$ cat config.mk
export PLATFORM = ihp-sg13g2
export DESIGN_NAME = ddr3_bist
export DESIGN_NICKNAME = d
export VERILOG_FILES = /design/src/rtl/ddr3_bist_pkg.sv /design/src/rtl/ddr3_bist_pattern.sv /design/src/rtl/ddr3_bist.sv
export SDC_FILE = /design/constraint.sdc
export NUM_CORES = 1
export LEC_CHECK = 0
export BUFFER_PORTS_ARGS = -buffer_cell sg13g2_buf_4
export CAP_MARGIN = 10
export CORE_AREA = 25 25 412 222
export DETAILED_ROUTE_END_ITERATION = 12
export DIE_AREA = 0 0 437 247
export MAX_ROUTING_LAYER = Metal4
export PLACE_DENSITY_LB_ADDON = 0.25
export SLEW_MARGIN = 20
export SYNTH_ARGS = -nofsm -noshare
export SYNTH_HDL_FRONTEND = slang
export SYNTH_SLANG_ARGS = --single-unit
$ cat constraint.sdc
create_clock -name clk -period 2.3 [get_ports clk]
set_clock_uncertainty 0.2 [all_clocks]
set_input_delay 0 -clock clk [delete_from_list [all_inputs] [get_ports clk]]
set_output_delay 0 -clock clk [all_outputs]
set_load 0.01 [all_outputs]
$ cat src/rtl/ddr3_bist_pkg.sv
// Shared definitions for the DDR3 BIST: FIFO command encodings, default widths,
// FSM states and small helpers for the pattern generator and checker.
package ddr3_bist_pkg;

    localparam int unsigned DEF_ADDR_WIDTH = 27;
    localparam int unsigned DEF_DATA_WIDTH = 128;
    localparam int unsigned DEF_MASK_WIDTH = 16;
    localparam int unsigned DEF_BRST_WIDTH = 6;

    localparam logic [1:0] FIFO_IDE_TYPE = 2'd0;
    localparam logic [1:0] FIFO_CMD_TYPE = 2'd1;
    localparam logic [1:0] FIFO_WT_TYPE  = 2'd2;
    localparam logic [1:0] FIFO_RD_TYPE  = 2'd3;

    // Galois feedback mask for x^32 + x^22 + x^2 + x + 1 (right-shift form)
    localparam logic [31:0] LFSR_TAPS = 32'h8020_0003;

    typedef enum logic [3:0] {
        ST_IDLE,
        ST_WAIT_CAL,
        ST_WR_IDE,
        ST_WR_CMD,
        ST_WR_DATA,
        ST_RD_IDE,
        ST_RD_CMD,
        ST_RD_DATA,
        ST_FIN
    } bist_state_e;

    function automatic logic [31:0] lfsr_step(input logic [31:0] v);
        return (v >> 1) ^ (v[0] ? LFSR_TAPS : 32'h0);
    endfunction

    function automatic logic [15:0] sat_inc16(input logic [15:0] v);
        return (v == 16'hFFFF) ? v : v + 16'd1;
    endfunction

endpackage

$ cat src/rtl/ddr3_bist_pattern.sv
// Beat pattern source. Default: SEED + global beat index, replicated per 32-bit lane.
// With DDR3_BIST_LFSR_EN defined: a Galois LFSR reloaded by load and advanced by step.
module ddr3_bist_pattern
    import ddr3_bist_pkg::*;
#(
    parameter int unsigned DATA_WIDTH = DEF_DATA_WIDTH,
    parameter logic [31:0] SEED       = 32'h1357_2468
) (
    input  logic                  clk,
    input  logic                  rst,
    input  logic                  load,
    input  logic                  step,
    input  logic [31:0]           idx,
    output logic [DATA_WIDTH-1:0] word
);

    localparam int unsigned REPS = DATA_WIDTH / 32;

`ifdef DDR3_BIST_LFSR_EN
    logic [31:0] lfsr_q;
    logic        unused_idx;

    always_ff @(posedge clk) begin
        if (rst || load) begin
            lfsr_q <= SEED;
        end else if (step) begin
            lfsr_q <= lfsr_step(lfsr_q);
        end
    end

    assign word       = {REPS{lfsr_q}};
    assign unused_idx = ^idx;
`else
    logic [31:0] inc_word;
    logic        unused_ctl;

    assign inc_word   = SEED + idx;
    assign word       = {REPS{inc_word}};
    assign unused_ctl = ^{clk, rst, load, step};
`endif

endmodule

$ cat src/rtl/ddr3_bist.sv
// DDR3 traffic generator/checker driving the bridge FIFO interface: write a pattern,
// read it back, count mismatches. Pattern type selected by DDR3_BIST_LFSR_EN.
module ddr3_bist
    import ddr3_bist_pkg::*;
#(
    parameter int unsigned ADDR_WIDTH = DEF_ADDR_WIDTH,
    parameter int unsigned DATA_WIDTH = DEF_DATA_WIDTH,
    parameter int unsigned MASK_WIDTH = DEF_MASK_WIDTH,
    parameter int unsigned BRST_WIDTH = DEF_BRST_WIDTH,
    parameter int unsigned BURST_LEN  = 8,
    parameter int unsigned NUM_BURST  = 4,
    parameter int unsigned BASE_ADDR  = 0,
    parameter int unsigned ADDR_STEP  = 64,
    parameter logic [31:0] SEED       = 32'h1357_2468
) (
    input  logic                  clk,
    input  logic                  rst,
    input  logic                  start,
    input  logic                  calib_done,
    output logic                  io_fifo_cmd_valid,
    input  logic                  io_fifo_cmd_ready,
    output logic [1:0]            io_fifo_cmd_type,
    output logic [ADDR_WIDTH-1:0] io_fifo_cmd_addr,
    output logic [BRST_WIDTH-1:0] io_fifo_cmd_burst_cnt,
    output logic [DATA_WIDTH-1:0] io_fifo_cmd_wt_data,
    output logic [MASK_WIDTH-1:0] io_fifo_cmd_wt_mask,
    output logic                  io_fifo_rsp_valid,
    input  logic                  io_fifo_rsp_ready,
    input  logic [DATA_WIDTH-1:0] io_fifo_rsp_data,
    output logic                  busy,
    output logic                  done,
    output logic                  pass,
    output logic [15:0]           err_cnt,
    output logic [15:0]           first_err_idx
);

    localparam int unsigned BEAT_W  = BRST_WIDTH + 1;
    localparam int unsigned BURST_W = 16;

    bist_state_e           state_q;
    logic [BEAT_W-1:0]     beat_q;
    logic [BURST_W-1:0]    burst_q;
    logic [31:0]           gidx_q;
    logic [DATA_WIDTH-1:0] pat_word;
    logic [ADDR_WIDTH-1:0] burst_addr;
    logic cmd_fire, rsp_fire, last_beat, last_burst;
    logic wr_load, pat_step, pat_load, mismatch;

    assign cmd_fire   = io_fifo_cmd_valid && io_fifo_cmd_ready;
    assign rsp_fire   = io_fifo_rsp_valid && io_fifo_rsp_ready;
    assign last_beat  = (beat_q == BEAT_W'(BURST_LEN - 1));
    assign last_burst = (burst_q == BURST_W'(NUM_BURST - 1));
    assign burst_addr = ADDR_WIDTH'(BASE_ADDR + 32'(burst_q) * ADDR_STEP);
    assign mismatch   = (io_fifo_rsp_data != pat_word);

    // Pattern advances whenever a write beat is loaded into the output register
    // or a read beat is consumed; it rewinds when idle and at the write/read turn.
    assign wr_load  = cmd_fire && ((state_q == ST_WR_IDE) ||
                      (((state_q == ST_WR_CMD) || (state_q == ST_WR_DATA)) && !last_beat));
    assign pat_step = wr_load || ((state_q == ST_RD_DATA) && rsp_fire);
    assign pat_load = (state_q == ST_IDLE) ||
                      (cmd_fire && ((state_q == ST_WR_CMD) || (state_q == ST_WR_DATA)) &&
                       last_beat && last_burst);

    assign io_fifo_cmd_wt_mask = '0;

    ddr3_bist_pattern #(
        .DATA_WIDTH (DATA_WIDTH),
        .SEED       (SEED)
    ) u_pattern (
        .clk  (clk),
        .rst  (rst),
        .load (pat_load),
        .step (pat_step),
        .idx  (gidx_q),
        .word (pat_word)
    );

    always_ff @(posedge clk) begin
        if (rst || pat_load) begin
            gidx_q <= '0;
        end else if (pat_step) begin
            gidx_q <= gidx_q + 32'd1;
        end
    end

    always_ff @(posedge clk) begin
        if (rst) begin
            state_q               <= ST_IDLE;
            beat_q                <= '0;
            burst_q               <= '0;
            io_fifo_cmd_valid     <= 1'b0;
            io_fifo_cmd_type      <= FIFO_IDE_TYPE;
            io_fifo_cmd_addr      <= '0;
            io_fifo_cmd_burst_cnt <= '0;
            io_fifo_cmd_wt_data   <= '0;
            io_fifo_rsp_valid     <= 1'b0;
            busy                  <= 1'b0;
            done                  <= 1'b0;
            pass                  <= 1'b0;
            err_cnt               <= '0;
            first_err_idx         <= '0;
        end else begin
            case (state_q)
                ST_IDLE: if (start) begin
                    busy          <= 1'b1;
                    done          <= 1'b0;
                    pass          <= 1'b0;
                    err_cnt       <= '0;
                    first_err_idx <= '0;
                    burst_q       <= '0;
                    state_q       <= ST_WAIT_CAL;
                end
                ST_WAIT_CAL: if (calib_done) begin
                    io_fifo_cmd_valid <= 1'b1;
                    io_fifo_cmd_type  <= FIFO_IDE_TYPE;
                    state_q           <= ST_WR_IDE;
                end
                ST_WR_IDE: if (cmd_fire) begin
                    io_fifo_cmd_type      <= FIFO_CMD_TYPE;
                    io_fifo_cmd_addr      <= burst_addr;
                    io_fifo_cmd_burst_cnt <= BRST_WIDTH'(BURST_LEN - 1);
                    io_fifo_cmd_wt_data   <= pat_word;
                    beat_q                <= '0;
                    state_q               <= ST_WR_CMD;
                end
                // The CMD beat carries data beat 0; WT beats carry the rest
                ST_WR_CMD, ST_WR_DATA: if (cmd_fire) begin
                    if (last_beat) begin
                        io_fifo_cmd_type <= FIFO_IDE_TYPE;
                        if (last_burst) begin
                            burst_q <= '0;
                            state_q <= ST_RD_IDE;
                        end else begin
                            burst_q <= burst_q + BURST_W'(1);
                            state_q <= ST_WR_IDE;
                        end
                    end else begin
                        io_fifo_cmd_type    <= FIFO_WT_TYPE;
                        io_fifo_cmd_wt_data <= pat_word;
                        beat_q              <= beat_q + BEAT_W'(1);
                        state_q             <= ST_WR_DATA;
                    end
                end
                ST_RD_IDE: if (cmd_fire) begin
                    io_fifo_cmd_type      <= FIFO_RD_TYPE;
                    io_fifo_cmd_addr      <= burst_addr;
                    io_fifo_cmd_burst_cnt <= BRST_WIDTH'(BURST_LEN - 1);
                    state_q               <= ST_RD_CMD;
                end
                ST_RD_CMD: if (cmd_fire) begin
                    io_fifo_cmd_valid <= 1'b0;
                    io_fifo_rsp_valid <= 1'b1;
                    beat_q            <= '0;
                    state_q           <= ST_RD_DATA;
                end
                ST_RD_DATA: if (rsp_fire) begin
                    if (mismatch) begin
                        err_cnt <= sat_inc16(err_cnt);
                        if (err_cnt == 16'd0) begin
                            first_err_idx <= 16'(gidx_q);
                        end
                    end
                    if (last_beat) begin
                        io_fifo_rsp_valid <= 1'b0;
                        if (last_burst) begin
                            state_q <= ST_FIN;
                        end else begin
                            burst_q           <= burst_q + BURST_W'(1);
                            io_fifo_cmd_valid <= 1'b1;
                            io_fifo_cmd_type  <= FIFO_IDE_TYPE;
                            state_q           <= ST_RD_IDE;
                        end
                    end else begin
                        beat_q <= beat_q + BEAT_W'(1);
                    end
                end
                ST_FIN: begin
                    busy             <= 1'b0;
                    done             <= 1'b1;
                    pass             <= (err_cnt == 16'd0);
                    io_fifo_cmd_type <= FIFO_IDE_TYPE;
                    state_q          <= ST_IDLE;
                end
                default: state_q <= ST_IDLE;
            endcase
        end
    end

endmodule

==> results of run 1 <==
## synthesized netlist by cell type (19+ instances only)
cell / n / area [µm²]
sg13g2_nand2_1: 159 / 1150
sg13g2_a22oi_1: 21 / 228
sg13g2_nor2b_1: 36 / 327
sg13g2_nand4_1: 50 / 544
sg13g2_o21ai_1: 77 / 699
sg13g2_nor3_1: 46 / 417
sg13g2_a21o_1: 21 / 267
sg13g2_nand3_1: 66 / 599
sg13g2_dfrbpq_1: 147 / 7200
sg13g2_a221oi_1: 26 / 377
sg13g2_nor2_1: 121 / 878
sg13g2_and4_1: 40 / 581
sg13g2_and2_1: 36 / 327
sg13g2_a21oi_1: 94 / 853
sg13g2_buf_1: 209 / 1520
sg13g2_inv_1: 59 / 321
sg13g2_xnor2_1: 40 / 581
sg13g2_nor4_1: 46 / 501
sg13g2_mux2_1: 25 / 454
sg13g2_buf_2: 19 / 172
## registers in the layout, indices dropped and copies added, names as in the netlist
register               cells
burst_q                   16
busy                       1
io_fifo_cmd_wt_data       32
io_fifo_cmd_addr          16
io_fifo_rsp_valid          1
io_fifo_cmd_burst_cnt      1
io_fifo_cmd_type           2
gidx_q                    32
done                       1
first_err_idx             16
beat_q                     7
state_q                    4
io_fifo_cmd_valid          1
pass                       1
err_cnt                   16
## logic make-up after synthesis
| logic type | after synthesis | share of synthesized area |
|---|---|---|
| compound gates | 243 | 0.128 |
| simple gates | 659 | 0.311 |
| flops | 147 | 0.372 |
| xor+xnor | 56 | 0.0420 |
| other cells | 2 | 0.000750 |
| buf+inv | 305 | 0.123 |
| mux | 25 | 0.0234 |
## worst min-delay path: cells and delay by family
| family | cells | cell delay [ns] |
|---|---|---|
| buf+inv | 2 | 0.47 |
| compound gates | 1 | 0.04 |
## repair_timing
action	4_1_cts	5_1_grt
pin swaps	23	24
resized for setup	24	35
hold endpoints to repair	46	0
hold buffers	6	0
setup buffers	38	20
setup endpoints to repair	32	45
## routing by layer
metal,GRT usage,up-vias,part of all wire
Metal5,-,-,0
Metal4,0.000696,0,0.030
Metal3,0.102,267,0.38
Metal2,0.195,5302,0.59
Metal1,-,6058,-
## final timing paths
path / cells after the start / end / startpoint
max: 15 / err_cnt[3] / gidx_q[8]
min: 3 / io_fifo_cmd_wt_data[99] / rst
max reg2reg: 15 / err_cnt[3] / gidx_q[8]
min reg2reg: 2 / io_fifo_cmd_addr[19] / io_fifo_cmd_addr[19]
## where the power goes
group          internal [µW]  switching (µW)  total (µW)
Clock                   3100            1120        4220
Combinational            531             641        1170
Sequential              3560            49.7        3610
## per-stage QoR
stage	util	cell area [µm²]	hold slack (ns)	TNS, ns	total power (µW)
finish	0.383	28500	0.0493	-0.747	9010
global route	0.383	28500	0.0411	-5.39	9310
CTS	0.380	28300	0.0363	-0.286	9000
detailed placement	0.342	25500	-0.0274	-6.26	4740
global placement	0.342	25500	-0.0285	-5.18	4740
floorplan	-	20600	-0.0439	0	4250
## final cells by class
type	instances	area [µm²]
clock inverter	13	70.8
timing repair buffer	646	7540
inverter	59	321
sequential	147	7220
multi-input combinational	983	9900
fill	4771	45900
clock buffer	49	2220
tie	177	1280
==> qor.tcl, run 1 <==
set qor(drt-vias-per-instance) 5.61
set qor(critical-path-max-stage-delay_ns) 0.23
set qor(antennaDiodeCount) 0
set qor(cts.sinks) 147
set qor(io_pins) 350
set qor(timing.slew.headroom) 0.795
set qor(crit_type) {flip-flop to flip-flop}
set qor(critPathLaunchType) {flip-flop}
set qor(path_cells) {nand3_1, a21o_2, buf_1, a21oi_2, buf_8, buf_2, nand4_1, and4_1, a221oi_1, and4_2, nand4_1, buf_8, buf_8, nand3b_1, a221oi_1}
set qor(final.period_utilization) 1.02
set qor(max-clock-path-buffers) 3
set qor(grt.total_usage) 0.0994
set qor(antenna_left) 0
set qor(worst-path-buf-inv) 5
set qor(postSynthAreaPerCell_um2) 13.5
set qor(critical_path.endpoint_type) {flip-flop}
set qor(yosys_warnings) 1
set qor(static-leakage-power_uw) 3.06
set qor(place.detailed.hpwl_um) 52000
set qor(route.vias.total) 11600
set qor(drcViolationCount) 0
set qor(die_h_um) 247
set qor(synth.ff_latch_count) 147
set qor(cts_buffers) 49
set qor(cts_htree_levels) 5
set qor(cell_area_synth_mm2) 0.0194
set qor(grt_setup_unrepaired) {yes}
set qor(drv_slew) 0
set qor(chipWidth_um) 437
set qor(pwr_density_cell_mw_per_mm2) 315
set qor(r2r_slack_ns) -0.06
set qor(pre_cts_ws_ns) -0.229
set qor(drive_gt1_frac) 0.227
set qor(layout_setup_ws_ns) -0.0571
set qor(drt_pre_antenna_iters) 5
set qor(dominantRegCellSynth) {sg13g2_dfrbpq_1}
set qor(rows) 51
set qor(worst_ep_arrival_time_ns) 2.31
set qor(worst_skew_pair.late_latency_ns) 0.30
set qor(worst-endpoint-required_ns) 2.26
set qor(synth_to_layout_area_growth_pct) 47.4
set qor(drv.max_cap_violation_count) 0
set qor(totalWireLength_um) 61500
set qor(worst_margin_pin_slew_ns) 0.514
set qor(syn-instance-count) 1437
set qor(fin_crit_ns) 2.36
set qor(drv_fanout) 1
set qor(wl_metal2_um) 36600
set qor(metal4_length_um) 1830
set qor(numPlacedInstances) 1955
set qor(most-common-layout-cells) {sg13g2_buf_4 (325), sg13g2_buf_1 (262), sg13g2_nand2_1 (155), sg13g2_tiehi (147), sg13g2_dfrbpq_1 (139)}
set qor(outcome) {finished with violations}
set qor(portBuffers) 319
set qor(initialDrtViolationCount) 754
set qor(irDropWorstVdd_mv) 6.67
set qor(gpl.final_weighted_congestion) 0.581
set qor(setup_viol) 30
set qor(timing.hold.worst.class) {input port to flip-flop}
set qor(die_area_mm2) 0.108
set qor(violations) {max-fanout violations, negative setup slack}
set qor(placeableCoreArea_mm2) 0.0745
set qor(antenna_found_initial) 0
set qor(final-hold-violation-count) 0
set qor(cts_tree) {built}
set qor(yosysSeqAreaShare) 0.372
set qor(leftover_overflow_at_the_end_of_global_routing) 0
set qor(leading_cell_type_in_the_layout_fill_and_taps_excluded) {sg13g2_buf_4}
set qor(instances_no_fill) 2074
set qor(tapCellCount) 0
set qor(worstPathMaxFanout) 8
set qor(detailroute.wirelength.metal3_um) 23100
set qor(critPathMostFrequentCell) {sg13g2_buf_8}
set qor(grt_max_degree) 17
set qor(cts_root_buf) {sg13g2_buf_16}
set qor(synth_cell_type_count) 38
set qor(initial_core_utilization) 0.260
set qor(critPathSlowestCell) {sg13g2_and4_2}
set qor(cp_top_family) {simple AND/OR/NAND/NOR gates}
set qor(avgRoutedWirePerCell_um) 29.7
set qor(grt_first_pass_wirelength_um) 89500
set qor(final_net_count) 2197
set qor(clkSlewWorstSetupHoldPaths_ns) 0.02
set qor(via_count_of_the_first_global_routing_pass) 12000
set qor(fmax_ghz) 0.424
(Power assumes the default switching activity.)
==> run 2, diff against run 1 <==
--- a/config.mk
+++ b/config.mk
@@ -5,11 +5,11 @@
 export SDC_FILE = /design/constraint.sdc
 export NUM_CORES = 1
 export LEC_CHECK = 0
-export BUFFER_PORTS_ARGS = -buffer_cell sg13g2_buf_4
 export CAP_MARGIN = 10
 export CORE_AREA = 25 25 412 222
 export DETAILED_ROUTE_END_ITERATION = 12
 export DIE_AREA = 0 0 437 247
+export DONT_BUFFER_PORTS = 1
 export MAX_ROUTING_LAYER = Metal4
 export PLACE_DENSITY_LB_ADDON = 0.25
 export SLEW_MARGIN = 20
==> qor.tcl, run 2 (same netlist as run 1, synthesis figures left out) <==
set qor(worst-endpoint-required_ns) 2.27 ;# about the same
set qor(cts_htree_levels) 5 ;# unchanged
set qor(critPathLaunchType) {flip-flop}
set qor(portBuffers) 0 ;# -100%
set qor(worst_skew_pair.late_latency_ns) 0.29 ;# about the same
set qor(cp_top_family) {buffers and inverters}
set qor(max-clock-path-buffers) 3 ;# unchanged
set qor(critPathSlowestCell) {sg13g2_and4_1}
set qor(static-leakage-power_uw) 3.22 ;# +4.9%
set qor(cts_buffers) 49 ;# unchanged
set qor(die_h_um) 247 ;# unchanged
set qor(via_count_of_the_first_global_routing_pass) 10800 ;# -10%
set qor(outcome) {finished with violations}
set qor(die_area_mm2) 0.108 ;# unchanged
set qor(initial_core_utilization) 0.260 ;# unchanged
set qor(drv_slew) 0 ;# unchanged
set qor(drv.max_cap_violation_count) 0 ;# unchanged
set qor(final_net_count) 1929 ;# -12%
set qor(hold_worst_slack_ns) -0.412 ;# -0.461 ns
set qor(timing.slew.headroom) 0.832 ;# +0.0376
set qor(fin_crit_ns) 2.44 ;# +0.0830 ns
set qor(fmax_ghz) 0.410 ;# -3.4%
set qor(worstSetupPathDepth) 16 ;# +1
set qor(path_cells) {nand3_1, a21o_1, a21o_2, buf_8, a221oi_1, buf_1, a221oi_1, buf_2, mux2_1, and4_1, buf_1, and4_1, buf_8, buf_2, o21ai_1, nand2_1}
set qor(violations) {negative hold slack, max-fanout violations, negative setup slack}
set qor(grt_first_pass_wirelength_um) 82600 ;# -7.7%
set qor(cts_root_buf) {sg13g2_buf_16}
set qor(final.period_utilization) 1.06 ;# +0.0361
set qor(worstPathMaxFanout) 8 ;# unchanged
set qor(initialDrtViolationCount) 620 ;# -18%
set qor(reg.largest.list) {gidx_q: 32 flops, io_fifo_cmd_wt_data: 32 flops}
set qor(antenna_left) 0 ;# unchanged
set qor(drv_fanout) 1 ;# unchanged
set qor(grt_max_degree) 117 ;# +100
set qor(crit_type) {flip-flop to flip-flop}
set qor(leading_cell_type_in_the_layout_fill_and_taps_excluded) {sg13g2_buf_1}
set qor(numPlacedInstances) 1600 ;# -18%
set qor(worst-path-buf-inv) 6 ;# +1
set qor(cts_tree) {built}
set qor(tapCellCount) 0 ;# unchanged
set qor(avgRoutedWirePerCell_um) 31.8 ;# +7.1%
set qor(grt.total_usage) 0.0924 ;# -0.00700
set qor(postLayoutCoreUtil) 0.336 ;# -0.0469
set qor(gpl.final_weighted_congestion) 0.580 ;# -0.26%
set qor(setup_viol) 33 ;# +10%
set qor(antenna_found_initial) 0 ;# unchanged
set qor(drcViolationCount) 0 ;# unchanged
set qor(critical_path.endpoint_type) {flip-flop}
set qor(cts.sinks) 147 ;# unchanged
set qor(instances_no_fill) 1806 ;# -13%
set qor(most-common-layout-cells) {sg13g2_buf_1 (211), sg13g2_nand2_1 (156), sg13g2_tiehi (147), sg13g2_dfrbpq_1 (143), sg13g2_nor2_1 (117)}
set qor(rows) 51 ;# unchanged
set qor(chipWidth_um) 437 ;# unchanged
set qor(drt_pre_antenna_iters) 5 ;# unchanged
set qor(leftover_overflow_at_the_end_of_global_routing) 0 ;# unchanged
set qor(pwr_density_cell_mw_per_mm2) 352 ;# +12%
set qor(worst_hold_path.num_cells) 1 ;# -2
set qor(worst_ep_arrival_time_ns) 2.41 ;# +0.10 ns
set qor(route.vias.total) 10800 ;# -7.4%
set qor(io_pins) 350 ;# unchanged
set qor(timing.hold.worst.class) {input port to flip-flop}
set qor(grt_setup_unrepaired) {yes}
set qor(synth_to_layout_area_growth_pct) 29.4
set qor(worst_r2r_path_depth) 16 ;# +1
set qor(place.detailed.hpwl_um) 45400 ;# -13%
set qor(antennaDiodeCount) 0 ;# unchanged
set qor(totalWireLength_um) 57400 ;# -6.7%
set qor(placeableCoreArea_mm2) 0.0745 ;# unchanged
set qor(setup-tns-final_ns) -3.49 ;# -2.74 ns
set qor(clkSlewWorstSetupHoldPaths_ns) 0.02 ;# about the same
set qor(drt-vias-per-instance) 5.96 ;# +6.3%
set qor(layout_setup_ws_ns) -0.140 ;# -0.0830 ns
set qor(irDropWorstVdd_mv) 5.57 ;# -17%
set qor(final-hold-violation-count) 44 ;# +44
set qor(worst_margin_pin_slew_ns) 0.420 ;# -0.0943 ns
set qor(drive_gt1_frac) 0.0858 ;# -0.141
set qor(critical-path-max-stage-delay_ns) 0.19 ;# -0.04 ns
[run 2: layer usage]
metal   track usage  up-vias  wire length, µm
Metal1            -     5507                -
Metal2        0.174     5013            33000
Metal3       0.0990      242            22600
Metal4      0.00247        0             1810
Metal5            -        -                0
[run 2: worst paths after layout]
check / from / end / slack [ns]
max reg2reg: gidx_q[8] / first_err_idx[10] / -0.14
min reg2reg: burst_q[15] / burst_q[15] / 0.13
max: gidx_q[8] / first_err_idx[10] / -0.14
min: rst / err_cnt[9] / -0.41
[run 2: metrics by stage]
step / setup WS (ns) / area, µm² / power (µW)
2_1_floorplan: 0.141 / 20600 / 4250
5_1_grt: -0.273 / 25100 / 9130
3_3_place_gp: -0.481 / 20500 / 4480
6_report: -0.140 / 25100 / 8830
4_1_cts: -0.0759 / 24800 / 8850
3_5_place_dp: -0.445 / 20500 / 4470
[run 2: cell type report]
class,count,area (µm²)
tie,177,1280
timing repair buffer,378,4080
inverter,59,325
clock buffer,49,2220
clock inverter,13,70.8
fill,4962,49400
sequential,147,7210
multi-input combinational,983,9860
[run 2: repair_timing]
| item | in CTS | in global routing |
|---|---|---|
| setup buffers | 41 | 11 |
| endpoints found under the setup margin | 34 | 68 |
| pin swaps | 36 | 34 |
| hold buffers | 96 | 3 |
| endpoints found under the hold margin | 103 | 25 |
| gates resized for setup | 21 | 35 |
[run 2: where the power goes]
part           internal, µW  total, µW  switching [µW]
Sequential             3560       3620            68.3
Clock                  3100       4240            1130
Combinational           399        965             566
[run 2: worst register-to-register path, stage by stage (launching register included)]
cell and delay (ns):
sg13g2_dfrbpq_2 0.18, sg13g2_nand3_1 0.11, sg13g2_a21o_1 0.16, sg13g2_a21o_2 0.17, sg13g2_buf_8 0.09, sg13g2_a221oi_1 0.15
sg13g2_buf_1 0.11, sg13g2_a221oi_1 0.04, sg13g2_buf_2 0.13, sg13g2_mux2_1 0.18, sg13g2_and4_1 0.19, sg13g2_buf_1 0.10
sg13g2_and4_1 0.18, sg13g2_buf_8 0.10, sg13g2_buf_2 0.09, sg13g2_o21ai_1 0.07, sg13g2_nand2_1 0.05
